Note: the PDK is modified. The flow below ran on IHP SG13G2 with a modified .lib file, in which the cells' delays, pin capacitances and power were randomly rescaled. The results are therefore not those of the original IHP SG13G2. The other PDK files (.lef, .gds, wire RC) are unchanged.

**src/rtl/reg_file_wb.sv**
```systemverilog
// rtl/reg_file_wb.sv - writeback register file with overflow-suppressed writes and sticky trap
module reg_file_wb #(
    parameter int wordLen = 32,
    parameter int addrLen = 5,
    parameter int bypass  = 1
) (
    input  logic               clk,
    input  logic               reset,
    input  logic [addrLen-1:0] ra1,
    input  logic [addrLen-1:0] ra2,
    output logic [wordLen-1:0] rd1,
    output logic [wordLen-1:0] rd2,
    input  logic               we,
    input  logic [addrLen-1:0] wa,
    input  logic [wordLen-1:0] wd,
    input  logic               wovf,
    input  logic               ovfClr,
    output logic               ovfTrap,
    output logic [addrLen-1:0] ovfAddr
);

    localparam int NumRegs = 2 ** addrLen;

    typedef enum logic {
        RUN  = 1'b0,
        TRAP = 1'b1
    } state_t;

    state_t             state_q, state_d;
    logic [addrLen-1:0] addr_q, addr_d;
    logic [wordLen-1:0] regs_q [NumRegs];
    logic [wordLen-1:0] regs_d [NumRegs];

    logic commit;
    logic trap_set;

    // wovf only matters when a write is actually requested
    assign commit   = we & ~wovf & (state_q == RUN) & (wa != '0);
    assign trap_set = we & wovf & (state_q == RUN);

    always_ff @(posedge clk or posedge reset) begin
        if (reset) begin
            state_q <= RUN;
            addr_q  <= '0;
            regs_q  <= '{default: '0};
        end else begin
            state_q <= state_d;
            addr_q  <= addr_d;
            regs_q  <= regs_d;
        end
    end

    always_comb begin
        state_d = state_q;
        case (state_q)
            RUN:     if (trap_set) state_d = TRAP;
            TRAP:    if (ovfClr)   state_d = RUN;
            default: state_d = RUN;
        endcase
    end

    always_comb begin
        addr_d = addr_q;
        if (trap_set) addr_d = wa;
    end

    always_comb begin
        regs_d = regs_q;
        if (commit) regs_d[wa] = wd;
    end

    always_comb begin
        ovfTrap = (state_q == TRAP);
        ovfAddr = addr_q;
    end

    always_comb begin
        rd1 = regs_q[ra1];
        if ((bypass != 0) && commit && (ra1 == wa)) rd1 = wd;
        if (ra1 == '0) rd1 = '0;
    end

    always_comb begin
        rd2 = regs_q[ra2];
        if ((bypass != 0) && commit && (ra2 == wa)) rd2 = wd;
        if (ra2 == '0) rd2 = '0;
    end

endmodule
```
**config.mk**
```make
export PLATFORM = ihp-sg13g2
export DESIGN_NAME = reg_file_wb
export DESIGN_NICKNAME = d
export VERILOG_FILES = /design/src/rtl/reg_file_wb.sv
export SDC_FILE = /design/constraint.sdc
export NUM_CORES = 2
export LEC_CHECK = 0
export BUFFER_PORTS_ARGS = -buffer_cell sg13g2_buf_2
export CAP_MARGIN = 20
export CORE_MARGIN = 30
export CORE_UTILIZATION = 50
export CTS_CLUSTER_SIZE = 4
export DETAILED_ROUTE_END_ITERATION = 8
export GPL_ROUTABILITY_DRIVEN = 0
export LIB_FILES = /design/modified/sg13g2_stdcell_typ_1p20V_25C.lib
export PLACE_DENSITY = 0.76
export SYNTH_ARGS = -nofsm -noshare
export SYNTH_HDL_FRONTEND = slang
export SYNTH_SLANG_ARGS = --single-unit
```
**constraint.sdc**
```tcl
create_clock -name clk -period 57.1 [get_ports clk]
set_clock_uncertainty 0.15 [all_clocks]
set_input_delay 14.275 -clock clk [delete_from_list [all_inputs] [get_ports clk]]
set_output_delay 14.275 -clock clk [all_outputs]
set_load 0.05 [all_outputs]
```
**ihp-sg13g2_excerpts/config.mk**
```make
# From ihp-sg13g2/config.mk (excerpt)
# The design's config.mk overrides what is set with ?=.
export DONT_USE_CELLS += \
sg13g2_lgcp_1 \
sg13g2_sighold \
sg13g2_slgcp_1 \
sg13g2_dfrbp_2
export CORE_MARGIN ?= 17.5
export PLACE_DENSITY ?= 0.65
export MIN_ROUTING_LAYER    ?= Metal2
export MAX_ROUTING_LAYER    ?= Metal5
```
**ihp-sg13g2_excerpts/tech.lef**
```lef
# From ihp-sg13g2/lef/sg13g2_tech.lef (excerpt)
LAYER Metal2
  TYPE ROUTING ;
  DIRECTION VERTICAL ;
  PITCH 0.48 ;
  WIDTH 0.20 ;
END Metal2
LAYER Metal3
  TYPE ROUTING ;
  DIRECTION HORIZONTAL ;
  PITCH 0.42 ;
  WIDTH 0.20 ;
END Metal3
LAYER Metal4
  TYPE ROUTING ;
  DIRECTION VERTICAL ;
  PITCH 0.48 ;
  WIDTH 0.20 ;
END Metal4
LAYER Metal5
  TYPE ROUTING ;
  DIRECTION HORIZONTAL ;
  PITCH 0.42 ;
  WIDTH 0.20 ;
END Metal5
# From ihp-sg13g2/lef/sg13g2_stdcell.lef (excerpt)
SITE CoreSite
  CLASS CORE ;
  SIZE 0.48 BY 3.78 ;
END CoreSite
```
**ihp-sg13g2_excerpts/setRC.tcl**
```tcl
# From ihp-sg13g2/setRC.tcl (excerpt)
# Resistance in kohm and capacitance in pF, per um of wire. Final timing uses extracted values instead.
set_layer_rc -layer Metal2 -resistance 2.53519E-03 -capacitance 1.69121E-04
set_layer_rc -layer Metal3 -resistance 1.54329E-03 -capacitance 1.82832E-04
set_layer_rc -layer Metal4 -resistance 6.31424E-04 -capacitance 1.66454E-04
set_layer_rc -layer Metal5 -resistance 6.84051E-04 -capacitance 8.57431E-05
set_wire_rc -signal -resistance 2.07259E-03 -capacitance 1.73072E-04
set_wire_rc -clock -resistance 2.48603E-03 -capacitance 1.44812E-04
```
**ihp-sg13g2_excerpts/modified/cells.lib**
```liberty
/* Modified .lib (not the original IHP SG13G2 values) */
/* Excerpt of the modified library that the flow read. It holds, for a selection of cell families,
   the type with the most instances after synthesis. Some cells of the worst setup path after
   synthesis are included. Some of that path's arcs have their delay table, with only the index
   points near the path's slews and loads. Of an arc's conditions, only those that set its delay on
   the path are kept. The other tables are samples, cut to their first index points. Everything else
   is left out. */
/* /design/modified/sg13g2_stdcell_typ_1p20V_25C.lib (modified) */
library (sg13g2_stdcell_typ_1p20V_25C) {
  delay_model : table_lookup;
  capacitive_load_unit (1,pf);
  leakage_power_unit : "1pW";
  time_unit : "1ns";
  voltage_unit : "1V";
  nom_voltage : 1.2;
  power_lut_template (POWER_7x7ds1) {
    variable_1 : input_transition_time;
    variable_2 : total_output_net_capacitance;
  }
  lu_table_template (TIMING_DELAY_7x7ds1) {
    variable_1 : input_net_transition;
    variable_2 : total_output_net_capacitance;
  }
  power_lut_template (passive_POWER_7x1ds1) {
    variable_1 : input_transition_time;
  }
  cell (sg13g2_a221oi_1) {
    area : 14.5152;
    cell_leakage_power : 121.549;
    pin (Y) {
      direction : "output";
      function : "!((A1*A2)+(B1*B2)+C1)";
      timing () {
        related_pin : "B2";
        timing_sense : negative_unate;
        timing_type : combinational;
        when : "(A1 * !A2 * B1 * !C1)";
        cell_rise (TIMING_DELAY_7x7ds1) {
          index_1 ("0.0966, 0.174");
          index_2 ("0.0234, 0.039, 0.0648");
          values ( \
            "0.448995, 0.631984, 0.934205", \
            "0.484574, 0.667785, 0.969602" \
          );
        }
      }
    }
    pin (A1) {
      direction : "input";
      capacitance : 0.00355986;
      rise_capacitance : 0.0035295;
      fall_capacitance : 0.00359022;
    }
    pin (A2) {
      direction : "input";
      capacitance : 0.00360296;
      rise_capacitance : 0.00366091;
      fall_capacitance : 0.00354503;
    }
    pin (B1) {
      direction : "input";
      capacitance : 0.00350944;
      rise_capacitance : 0.00349945;
      fall_capacitance : 0.00351942;
    }
    pin (B2) {
      direction : "input";
      capacitance : 0.00362471;
      rise_capacitance : 0.0037023;
      fall_capacitance : 0.00354713;
    }
    pin (C1) {
      direction : "input";
      capacitance : 0.00342708;
      rise_capacitance : 0.00352004;
      fall_capacitance : 0.00333412;
    }
  }
  cell (sg13g2_and2_1) {
    area : 9.072;
    cell_leakage_power : 172.013;
    pin (X) {
      direction : "output";
      function : "(A*B)";
    }
    pin (A) {
      direction : "input";
      capacitance : 0.00305107;
      rise_capacitance : 0.00305324;
      fall_capacitance : 0.00304889;
    }
    pin (B) {
      direction : "input";
      capacitance : 0.00304334;
      rise_capacitance : 0.0031074;
      fall_capacitance : 0.00297929;
    }
  }
  cell (sg13g2_and4_2) {
    area : 16.3296;
    pin (X) {
      direction : "output";
      function : "(A*B*C*D)";
      timing () {
        related_pin : "D";
        timing_sense : positive_unate;
        timing_type : combinational;
        cell_rise (TIMING_DELAY_7x7ds1) {
          index_1 ("0.0966, 0.174, 0.3294");
          index_2 ("0.001, 0.0468");
          values ( \
            "0.169076, 0.254495", \
            "0.187748, 0.273855", \
            "0.217436, 0.305747" \
          );
        }
      }
    }
    pin (A) {
      direction : "input";
      capacitance : 0.0028484;
      rise_capacitance : 0.00283794;
      fall_capacitance : 0.00285888;
    }
    pin (B) {
      direction : "input";
      capacitance : 0.0029911;
      rise_capacitance : 0.00303806;
      fall_capacitance : 0.00294414;
    }
    pin (C) {
      direction : "input";
      capacitance : 0.00298847;
      rise_capacitance : 0.00304655;
      fall_capacitance : 0.00293039;
    }
    pin (D) {
      direction : "input";
      capacitance : 0.00299652;
      rise_capacitance : 0.00306589;
      fall_capacitance : 0.00292715;
    }
  }
  cell (sg13g2_buf_8) {
    area : 23.5872;
    cell_leakage_power : 464.102;
    pin (X) {
      direction : "output";
      function : "A";
      timing () {
        related_pin : "A";
        timing_sense : positive_unate;
        timing_type : combinational;
        cell_fall (TIMING_DELAY_7x7ds1) {
          index_1 ("0.0186, 0.0966");
          index_2 ("0.001, 0.1872, 0.312");
          values ( \
            "0.0851051, 0.173588, 0.221808", \
            "0.135267, 0.225384, 0.273684" \
          );
        }
      }
      internal_power () {
        related_pin : "A";
        rise_power (POWER_7x7ds1) {
          index_1 ("0.0186, 0.0966, 0.174");
          index_2 ("0.001, 0.1872");
          values ( \
            "0.0376441, 0.0419494", \
            "0.0369026, 0.0398817", \
            "0.037366, 0.0392582" \
          );
        }
      }
    }
    pin (A) {
      direction : "input";
      capacitance : 0.00762354;
      rise_capacitance : 0.00775088;
      fall_capacitance : 0.00749622;
    }
  }
  cell (sg13g2_dfrbpq_1) {
    area : 48.9888;
    cell_leakage_power : 515.621;
    pin (Q) {
      direction : "output";
      function : "IQ";
      timing () {
        related_pin : "CLK";
        timing_sense : non_unate;
        timing_type : rising_edge;
        cell_rise (TIMING_DELAY_7x7ds1) {
          index_1 ("0.0186, 0.0966");
          index_2 ("0.001, 0.0234, 0.039");
          values ( \
            "0.212584, 0.301316, 0.360226", \
            "0.263681, 0.353195, 0.412262" \
          );
        }
      }
    }
    pin (CLK) {
      direction : "input";
      capacitance : 0.00315744;
      rise_capacitance : 0.00338506;
      fall_capacitance : 0.00289187;
      internal_power () {
        rise_power (passive_POWER_7x1ds1) {
          index_1 ("0.0186, 0.0966, 0.174");
          values ( \
            "0.0119305, 0.0115133, 0.0115419" \
          );
        }
      }
    }
    pin (D) {
      direction : "input";
      capacitance : 0.00161837;
      rise_capacitance : 0.00160686;
      fall_capacitance : 0.00162988;
    }
    pin (RESET_B) {
      direction : "input";
      capacitance : 0.00579879;
      rise_capacitance : 0.00581011;
      fall_capacitance : 0.00578935;
    }
    ff (IQ,IQN) {
      clear : "RESET_B'";
      clocked_on : "CLK";
      next_state : "D";
    }
  }
  cell (sg13g2_inv_1) {
    area : 5.4432;
    cell_leakage_power : 68.6735;
    pin (Y) {
      direction : "output";
      function : "!(A)";
      timing () {
        related_pin : "A";
        timing_sense : negative_unate;
        timing_type : combinational;
        cell_rise (TIMING_DELAY_7x7ds1) {
          index_1 ("0.0186, 0.0966");
          index_2 ("0.001, 0.0234, 0.039");
          values ( \
            "0.0166574, 0.0687665, 0.103791", \
            "0.0322651, 0.103177, 0.139597" \
          );
        }
      }
    }
    pin (A) {
      direction : "input";
      capacitance : 0.00243733;
      rise_capacitance : 0.00248132;
      fall_capacitance : 0.00239335;
    }
  }
  cell (sg13g2_mux2_1) {
    area : 18.144;
    cell_leakage_power : 214.315;
    pin (X) {
      direction : "output";
      function : "(!S*A0)+(S*A1)";
      timing () {
        related_pin : "A0";
        timing_sense : positive_unate;
        timing_type : combinational;
        cell_rise (TIMING_DELAY_7x7ds1) {
          index_1 ("0.0186, 0.0966");
          index_2 ("0.001, 0.0234");
          values ( \
            "0.0575442, 0.108982", \
            "0.0834113, 0.135091" \
          );
        }
      }
      internal_power () {
        related_pin : "S";
        rise_power (POWER_7x7ds1) {
          index_1 ("0.0186, 0.0966");
          index_2 ("0.001, 0.0234");
          values ( \
            "0.00835063, 0.00870078", \
            "0.0082666, 0.00859899" \
          );
        }
      }
    }
    pin (A0) {
      direction : "input";
      capacitance : 0.00325324;
      rise_capacitance : 0.00330292;
      fall_capacitance : 0.00320355;
    }
    pin (A1) {
      direction : "input";
      capacitance : 0.00337499;
      rise_capacitance : 0.00342447;
      fall_capacitance : 0.00332551;
    }
    pin (S) {
      direction : "input";
      capacitance : 0.00590886;
      rise_capacitance : 0.00596301;
      fall_capacitance : 0.00585472;
    }
  }
  cell (sg13g2_nand2_1) {
    area : 7.2576;
    cell_leakage_power : 115.369;
    pin (Y) {
      direction : "output";
      function : "!(A*B)";
    }
    pin (A) {
      direction : "input";
      capacitance : 0.00354969;
      rise_capacitance : 0.003601;
      fall_capacitance : 0.00349839;
    }
    pin (B) {
      direction : "input";
      capacitance : 0.00366309;
      rise_capacitance : 0.00380812;
      fall_capacitance : 0.00351805;
    }
  }
  cell (sg13g2_nand2b_2) {
    area : 14.5152;
    pin (Y) {
      direction : "output";
      function : "!(!A_N*B)";
      timing () {
        related_pin : "A_N";
        timing_sense : positive_unate;
        timing_type : combinational;
        cell_rise (TIMING_DELAY_7x7ds1) {
          index_1 ("0.0186, 0.0966");
          index_2 ("0.001, 0.0468");
          values ( \
            "0.0536413, 0.107622", \
            "0.0847781, 0.139255" \
          );
        }
      }
    }
    pin (A_N) {
      direction : "input";
      capacitance : 0.00270561;
      rise_capacitance : 0.00274547;
      fall_capacitance : 0.00266575;
    }
    pin (B) {
      direction : "input";
      capacitance : 0.00690726;
      rise_capacitance : 0.00702131;
      fall_capacitance : 0.00679322;
    }
  }
  cell (sg13g2_nor2_1) {
    area : 7.2576;
    cell_leakage_power : 111.117;
    pin (Y) {
      direction : "output";
      function : "!(A+B)";
    }
    pin (A) {
      direction : "input";
      capacitance : 0.00340556;
      rise_capacitance : 0.00337364;
      fall_capacitance : 0.00343748;
    }
    pin (B) {
      direction : "input";
      capacitance : 0.00326935;
      rise_capacitance : 0.0033519;
      fall_capacitance : 0.00318678;
    }
  }
  cell (sg13g2_nor4_2) {
    area : 21.7728;
    pin (Y) {
      direction : "output";
      function : "!(A+B+C+D)";
      timing () {
        related_pin : "A";
        timing_sense : negative_unate;
        timing_type : combinational;
        cell_rise (TIMING_DELAY_7x7ds1) {
          index_1 ("0.0186, 0.0966");
          index_2 ("0.001, 0.0468, 0.078");
          values ( \
            "0.137893, 0.478781, 0.707413", \
            "0.169458, 0.511029, 0.740481" \
          );
        }
      }
    }
    pin (A) {
      direction : "input";
      capacitance : 0.00644995;
      rise_capacitance : 0.00637543;
      fall_capacitance : 0.00652445;
    }
    pin (B) {
      direction : "input";
      capacitance : 0.00640322;
      rise_capacitance : 0.00638379;
      fall_capacitance : 0.00642264;
    }
    pin (C) {
      direction : "input";
      capacitance : 0.00635271;
      rise_capacitance : 0.00638417;
      fall_capacitance : 0.00632125;
    }
    pin (D) {
      direction : "input";
      capacitance : 0.00619805;
      rise_capacitance : 0.00640492;
      fall_capacitance : 0.00599117;
    }
  }
  cell (sg13g2_o21ai_1) {
    area : 9.072;
    cell_leakage_power : 183.628;
    pin (Y) {
      direction : "output";
      function : "!((A1+A2)*B1)";
      timing () {
        related_pin : "A1";
        timing_sense : negative_unate;
        timing_type : combinational;
        cell_rise (TIMING_DELAY_7x7ds1) {
          index_1 ("0.0186, 0.0966");
          index_2 ("0.001, 0.0234, 0.039");
          values ( \
            "0.0661731, 0.221391, 0.327674", \
            "0.0943948, 0.253472, 0.360035" \
          );
        }
      }
    }
    pin (A1) {
      direction : "input";
      capacitance : 0.00357384;
      rise_capacitance : 0.00367203;
      fall_capacitance : 0.00347566;
    }
    pin (A2) {
      direction : "input";
      capacitance : 0.00354104;
      rise_capacitance : 0.00373919;
      fall_capacitance : 0.00334288;
    }
    pin (B1) {
      direction : "input";
      capacitance : 0.00340221;
      rise_capacitance : 0.0034976;
      fall_capacitance : 0.00330682;
    }
  }
  cell (sg13g2_or2_1) {
    area : 9.072;
    cell_leakage_power : 86.1713;
    pin (X) {
      direction : "output";
      function : "(A+B)";
      timing () {
        related_pin : "A";
        timing_sense : positive_unate;
        timing_type : combinational;
        cell_rise (TIMING_DELAY_7x7ds1) {
          index_1 ("0.0186, 0.0966, 0.174");
          index_2 ("0.001, 0.0234, 0.039");
          values ( \
            "0.076095, 0.16516, 0.223795", \
            "0.126266, 0.216038, 0.274744", \
            "0.158621, 0.249566, 0.308217" \
          );
        }
      }
    }
    pin (A) {
      direction : "input";
      capacitance : 0.00222187;
      rise_capacitance : 0.00221337;
      fall_capacitance : 0.00223037;
    }
    pin (B) {
      direction : "input";
      capacitance : 0.00206741;
      rise_capacitance : 0.00211406;
      fall_capacitance : 0.00202074;
    }
  }
  cell (sg13g2_xor2_1) {
    area : 14.5152;
    cell_leakage_power : 225.477;
    pin (X) {
      direction : "output";
      function : "(A^B)";
      timing () {
        related_pin : "B";
        timing_sense : positive_unate;
        timing_type : combinational;
        when : "!A";
        cell_fall (TIMING_DELAY_7x7ds1) {
          index_1 ("0.0186, 0.0966");
          index_2 ("0.001, 0.0234");
          values ( \
            "0.0696295, 0.122013", \
            "0.0964731, 0.150099" \
          );
        }
      }
    }
    pin (A) {
      direction : "input";
      capacitance : 0.00620489;
      rise_capacitance : 0.00627874;
      fall_capacitance : 0.00613103;
    }
    pin (B) {
      direction : "input";
      capacitance : 0.00554646;
      rise_capacitance : 0.00563411;
      fall_capacitance : 0.00545881;
    }
  }
}
```
(results with the modified .lib)
# Cells and area after synthesis, for the excerpt's cell types
[synth_cell_usage]
columns = ["lib_cell", "n", "area_um2"]
rows = [
  ["mux2_1", 1096, 19885.8],
  ["dfrbpq_1", 998, 48890.8],
  ["buf_8", 197, 4646.7],
  ["o21ai_1", 148, 1342.7],
  ["nand2_1", 120, 870.9],
  ["nor2_1", 113, 820.1],
  ["a221oi_1", 103, 1495.1],
  ["inv_1", 42, 228.6],
  ["or2_1", 27, 244.9],
  ["and2_1", 21, 190.5],
  ["nor4_2", 8, 174.2],
  ["xor2_1", 8, 116.1],
  ["nand2b_2", 2, 29.0],
  ["and4_2", 1, 16.3],
  ["types not in the excerpt (26)", 1119, 25020.8],
  ["all cells", 4003, 103972.6],
]

# Worst setup path after synthesis, arc by arc
# No wires, ideal clock.
[synth_launch]
kind = "in2out"
port_arrival_ns = 14.2750
[synth_path_arcs]
columns = ["lib_cell", "pins", "edges", "in_slew_ns", "load_pF", "arc_delay_ns", "t_out_ns"]
rows = [
  ["buf_8", "A->X", "fall->fall", 0.0000, 0.0291, 0.0864, 14.3614],
  ["xor2_1", "B->X", "fall->fall", 0.0349, 0.0065, 0.0882, 14.4497],
  ["nor4_2", "A->Y", "fall->rise", 0.0525, 0.0031, 0.1670, 14.6167],
  ["and4_2", "D->X", "rise->rise", 0.1131, 0.0154, 0.2000, 14.8167],
  ["buf_16", "A->X", "rise->rise", 0.0571, 0.0350, 0.1098, 14.9265],
  ["nand2b_2", "A_N->Y", "rise->rise", 0.0330, 0.0078, 0.0674, 14.9938],
  ["buf_8", "A->X", "rise->rise", 0.0270, 0.0170, 0.0894, 15.0832],
  ["a221oi_1", "C1->Y", "rise->fall", 0.0303, 0.0036, 0.0467, 15.1300],
  ["a221oi_1", "B2->Y", "fall->rise", 0.1028, 0.0500, 0.7637, 15.8937],
]
[synth_path_end]
arrival_ns = 15.8937
required_ns = 42.6750
setup_slack_ns = 26.7813

(results with the modified .lib)
==> out/metrics.yaml <==
final_common_cell: "mux2_1"
power_density_nw_per_um2: 22.25
hp-start: "ovfAddr[2]$_DFFE_PP0P_"
crit_arrival_ps: 19270
io_pins: 122
synth_compound_area_share_pct: 4.092
grt_pass1_vias: 40225
use_metal3_pct: 20.65
switching_share_pct: 17.72
setup_viol: 0
insertion_delay_ps: 580
vias: 39976
violations: "max-fanout violations"
use_metal4_pct: 1.046
clockBufferDepth: 4
holdPathStages: 2
use_metal2_pct: 28.73
synth.area.mux_share_pct: 34.77
grt-ovfl-total: 0
cp-start-kind: "input port"
hold_viol: 0
power_frac_comb_pct: 8.1
ant_nets: 0
required_ps: 42680
r2r-start: "ovfTrap$_DFF_PP0_"
cp-end-kind: "output pin"
ir_drop_v: 0.0003028
grt_max_degree: 17
path_max_fanout: 8
cts_setup_buffers: 0
core_sq_um: 206600
power_w: 0.002581
htree_levels: 6
drt_first_pass_iters: 5
fp.dieW_microns: 516.0
antenna_found_initial: 0
fin_util_pct: 56.16
die_h_microns: 516.0
place_hpwl_microns: 191200
clock_sinks: 998
wl_per_cell_microns: 56.69
yosysWarnings: 1
synthDistinctLibCells: 40
track_usage_pct: 12.44
layout_common_cells: "mux2_1 (1096), dfrbpq_1 (998), buf_1 (708), mux4_1 (427), buf_16 (337)"
first_iter_violations: 3582
rr_worst_depth: 6
setup-tns-final_ps: 0
die_area_sq_um: 266300
syn2layout_area_growth_pct: 11.59
final_nets: 4714
cts_buffers: 331
tightest_slew_ps: 1286
top_usage_layer: "Metal2"
hold_class: "flip-flop to flip-flop"
fillers: 9532
maxCapViolCount: 0
clock-root-buffer: "buf_16"
cts_tree: "built"
final_layout_size_suffix_gt1_share_pct: 10.73
rows: 120
p_clk_share_pct: 45.8
outcome: "complete, but fails checks"
leakage_nw: 7435
start_util_pct: 50.32
slew_viol_final: 0
taps: 0
seq_area_frac_synth_pct: 47.02
seqPwrFrac_pct: 46.0
grt_pass1_wl_microns: 370300
drv_fanout: 1
fin_crit_sh_pct: 59.01
wl_microns: 264600
power.internal_w: 0.002117
drcViolationCount: 0
crit_start: "ra1[0]"
power.switching_w: 0.0004574
diodes: 0
path_class: "input port to output pin"
synthSimpleGateAreaFrac_pct: 4.616
period_needed_ps: 33690
synth_comb_area_leader: "multiplexers"
synth-xor-area-share_pct: 0.1396
synth-seq-cells: 998
holdBufCountCts: 0
rsz0062_at_grt: "no"
path_clk_slew_ps: 30
synth_fp_nets: 4055
syn_avg_cell_area_sq_um: 25.97
portBuffers: 121
netlist_instances: 4003
max_freq_mhz: 29.68
cts_resized: 0
post_drt_via_cell_ratio: 8.566
slew_headroom_pct: 48.70
netlist_area_sq_um: 104000
==> logic make-up (layout without fill, tap and decap cells) <==
group | Yosys count | in the layout
xor gates and xnor gates | 10 | 10
AOI/OAI and AO/OA | 386 | 386
and+or+nand+nor | 540 | 540
muxes | 1523 | 1523
DFF | 998 | 998
buffers and inverters | 546 | 1210
==> critical path: stages <==
cell	delay, ps
buf_2	220
buf_1	370
buf_1	390
buf_1	470
buf_1	450
buf_1	440
buf_1	420
buf_1	450
buf_1	470
buf_1	470
mux4_1	250
a22oi_1	130
nand4_1	140
mux2_1	120
buf_2	190
==> cell usage after synthesis (all sizes together) <==
library cell / count / area, sq um
mux2: 1096 / 19890
dfrbpq: 998 / 48890
buf: 503 / 9491
mux4: 427 / 16270
o21ai: 148 / 1343
nand2: 129 / 968.9
nor2: 122 / 918.1
a221oi: 103 / 1495
a22oi: 90 / 976.4
nand2b: 90 / 827.4
nor3: 44 / 428.2
inv: 43 / 235.9
a21oi: 36 / 326.6
nor4: 35 / 468.1
nor2b: 32 / 312.1
or2: 27 / 244.9
and2: 21 / 190.5
nand3: 16 / 145.2
nand4: 11 / 119.8
a21o: 9 / 114.3
xor2: 8 / 116.1
and3: 5 / 63.50
and4: 3 / 45.36
nand3b: 2 / 25.40
or4: 2 / 29.03
xnor2: 2 / 29.03
or3: 1 / 12.70
==> path summary, 6_finish.rpt <==
kind / slack [ps] / end
min: 210 / ovfAddr[2]$_DFFE_PP0P_
min reg2reg: 210 / ovfAddr[2]$_DFFE_PP0P_
max reg2reg: 53420 / regs_q[704]$_DFFE_PP0P_
max in group asynchronous: 39200 / regs_q[48]$_DFFE_PP0P_
max: 23410 / rd1[19]
min in group asynchronous: 14250 / regs_q[14]$_DFFE_PP0P_
==> final cells by class <==
| type | instances | area, sq um | area share, % |
|---|---|---|---|
| sequential | 998 | 48890 | 42.14 |
| multi-input combinational | 2459 | 45360 | 39.09 |
| clock buffer | 338 | 15310 | 13.19 |
| timing repair buffer | 829 | 6236 | 5.375 |
| inverter | 43 | 235.9 | 0.2033 |
==> metal layers <==
metal | vias to the layer above | wire length [microns]
Metal1 | 17717 | -
Metal2 | 20224 | 124200
Metal3 | 1941 | 121700
Metal4 | 94 | 17470
Metal5 | - | 1270
==> sequential cells by signal, summed over array words and instances, names as in the netlist <==
register,flops
ovfAddr,5
regs_q,992
ovfTrap,1
==> through the flow <==
stage / instance area, sq um / hold WS, ps / setup slack (ps) / instances
after detailed placement: 100700 / 200.6 / 23610 / 4329
final: 116000 / 206.7 / 23410 / 4667
after floorplan: 104000 / 198.1 / 26080 / 4003
after global placement: 100700 / 193.2 / 23660 / 4329
after CTS: 116000 / 212.1 / 23520 / 4667
after global routing: 116000 / 227.0 / 23210 / 4667
==> power by group through the flow <==
stage / clock network, W / registers, W / logic, W
floorplan: 0 / 0.00124 / 0.000166
detailed placement: 0 / 0.00119 / 0.000204
finish: 0.00118 / 0.00119 / 0.000210
CTS: 0.00117 / 0.00119 / 0.000207
global route: 0.00120 / 0.00119 / 0.000221
global placement: 0 / 0.00119 / 0.000201
No activity file was read; power rests on OpenSTA's default activity.
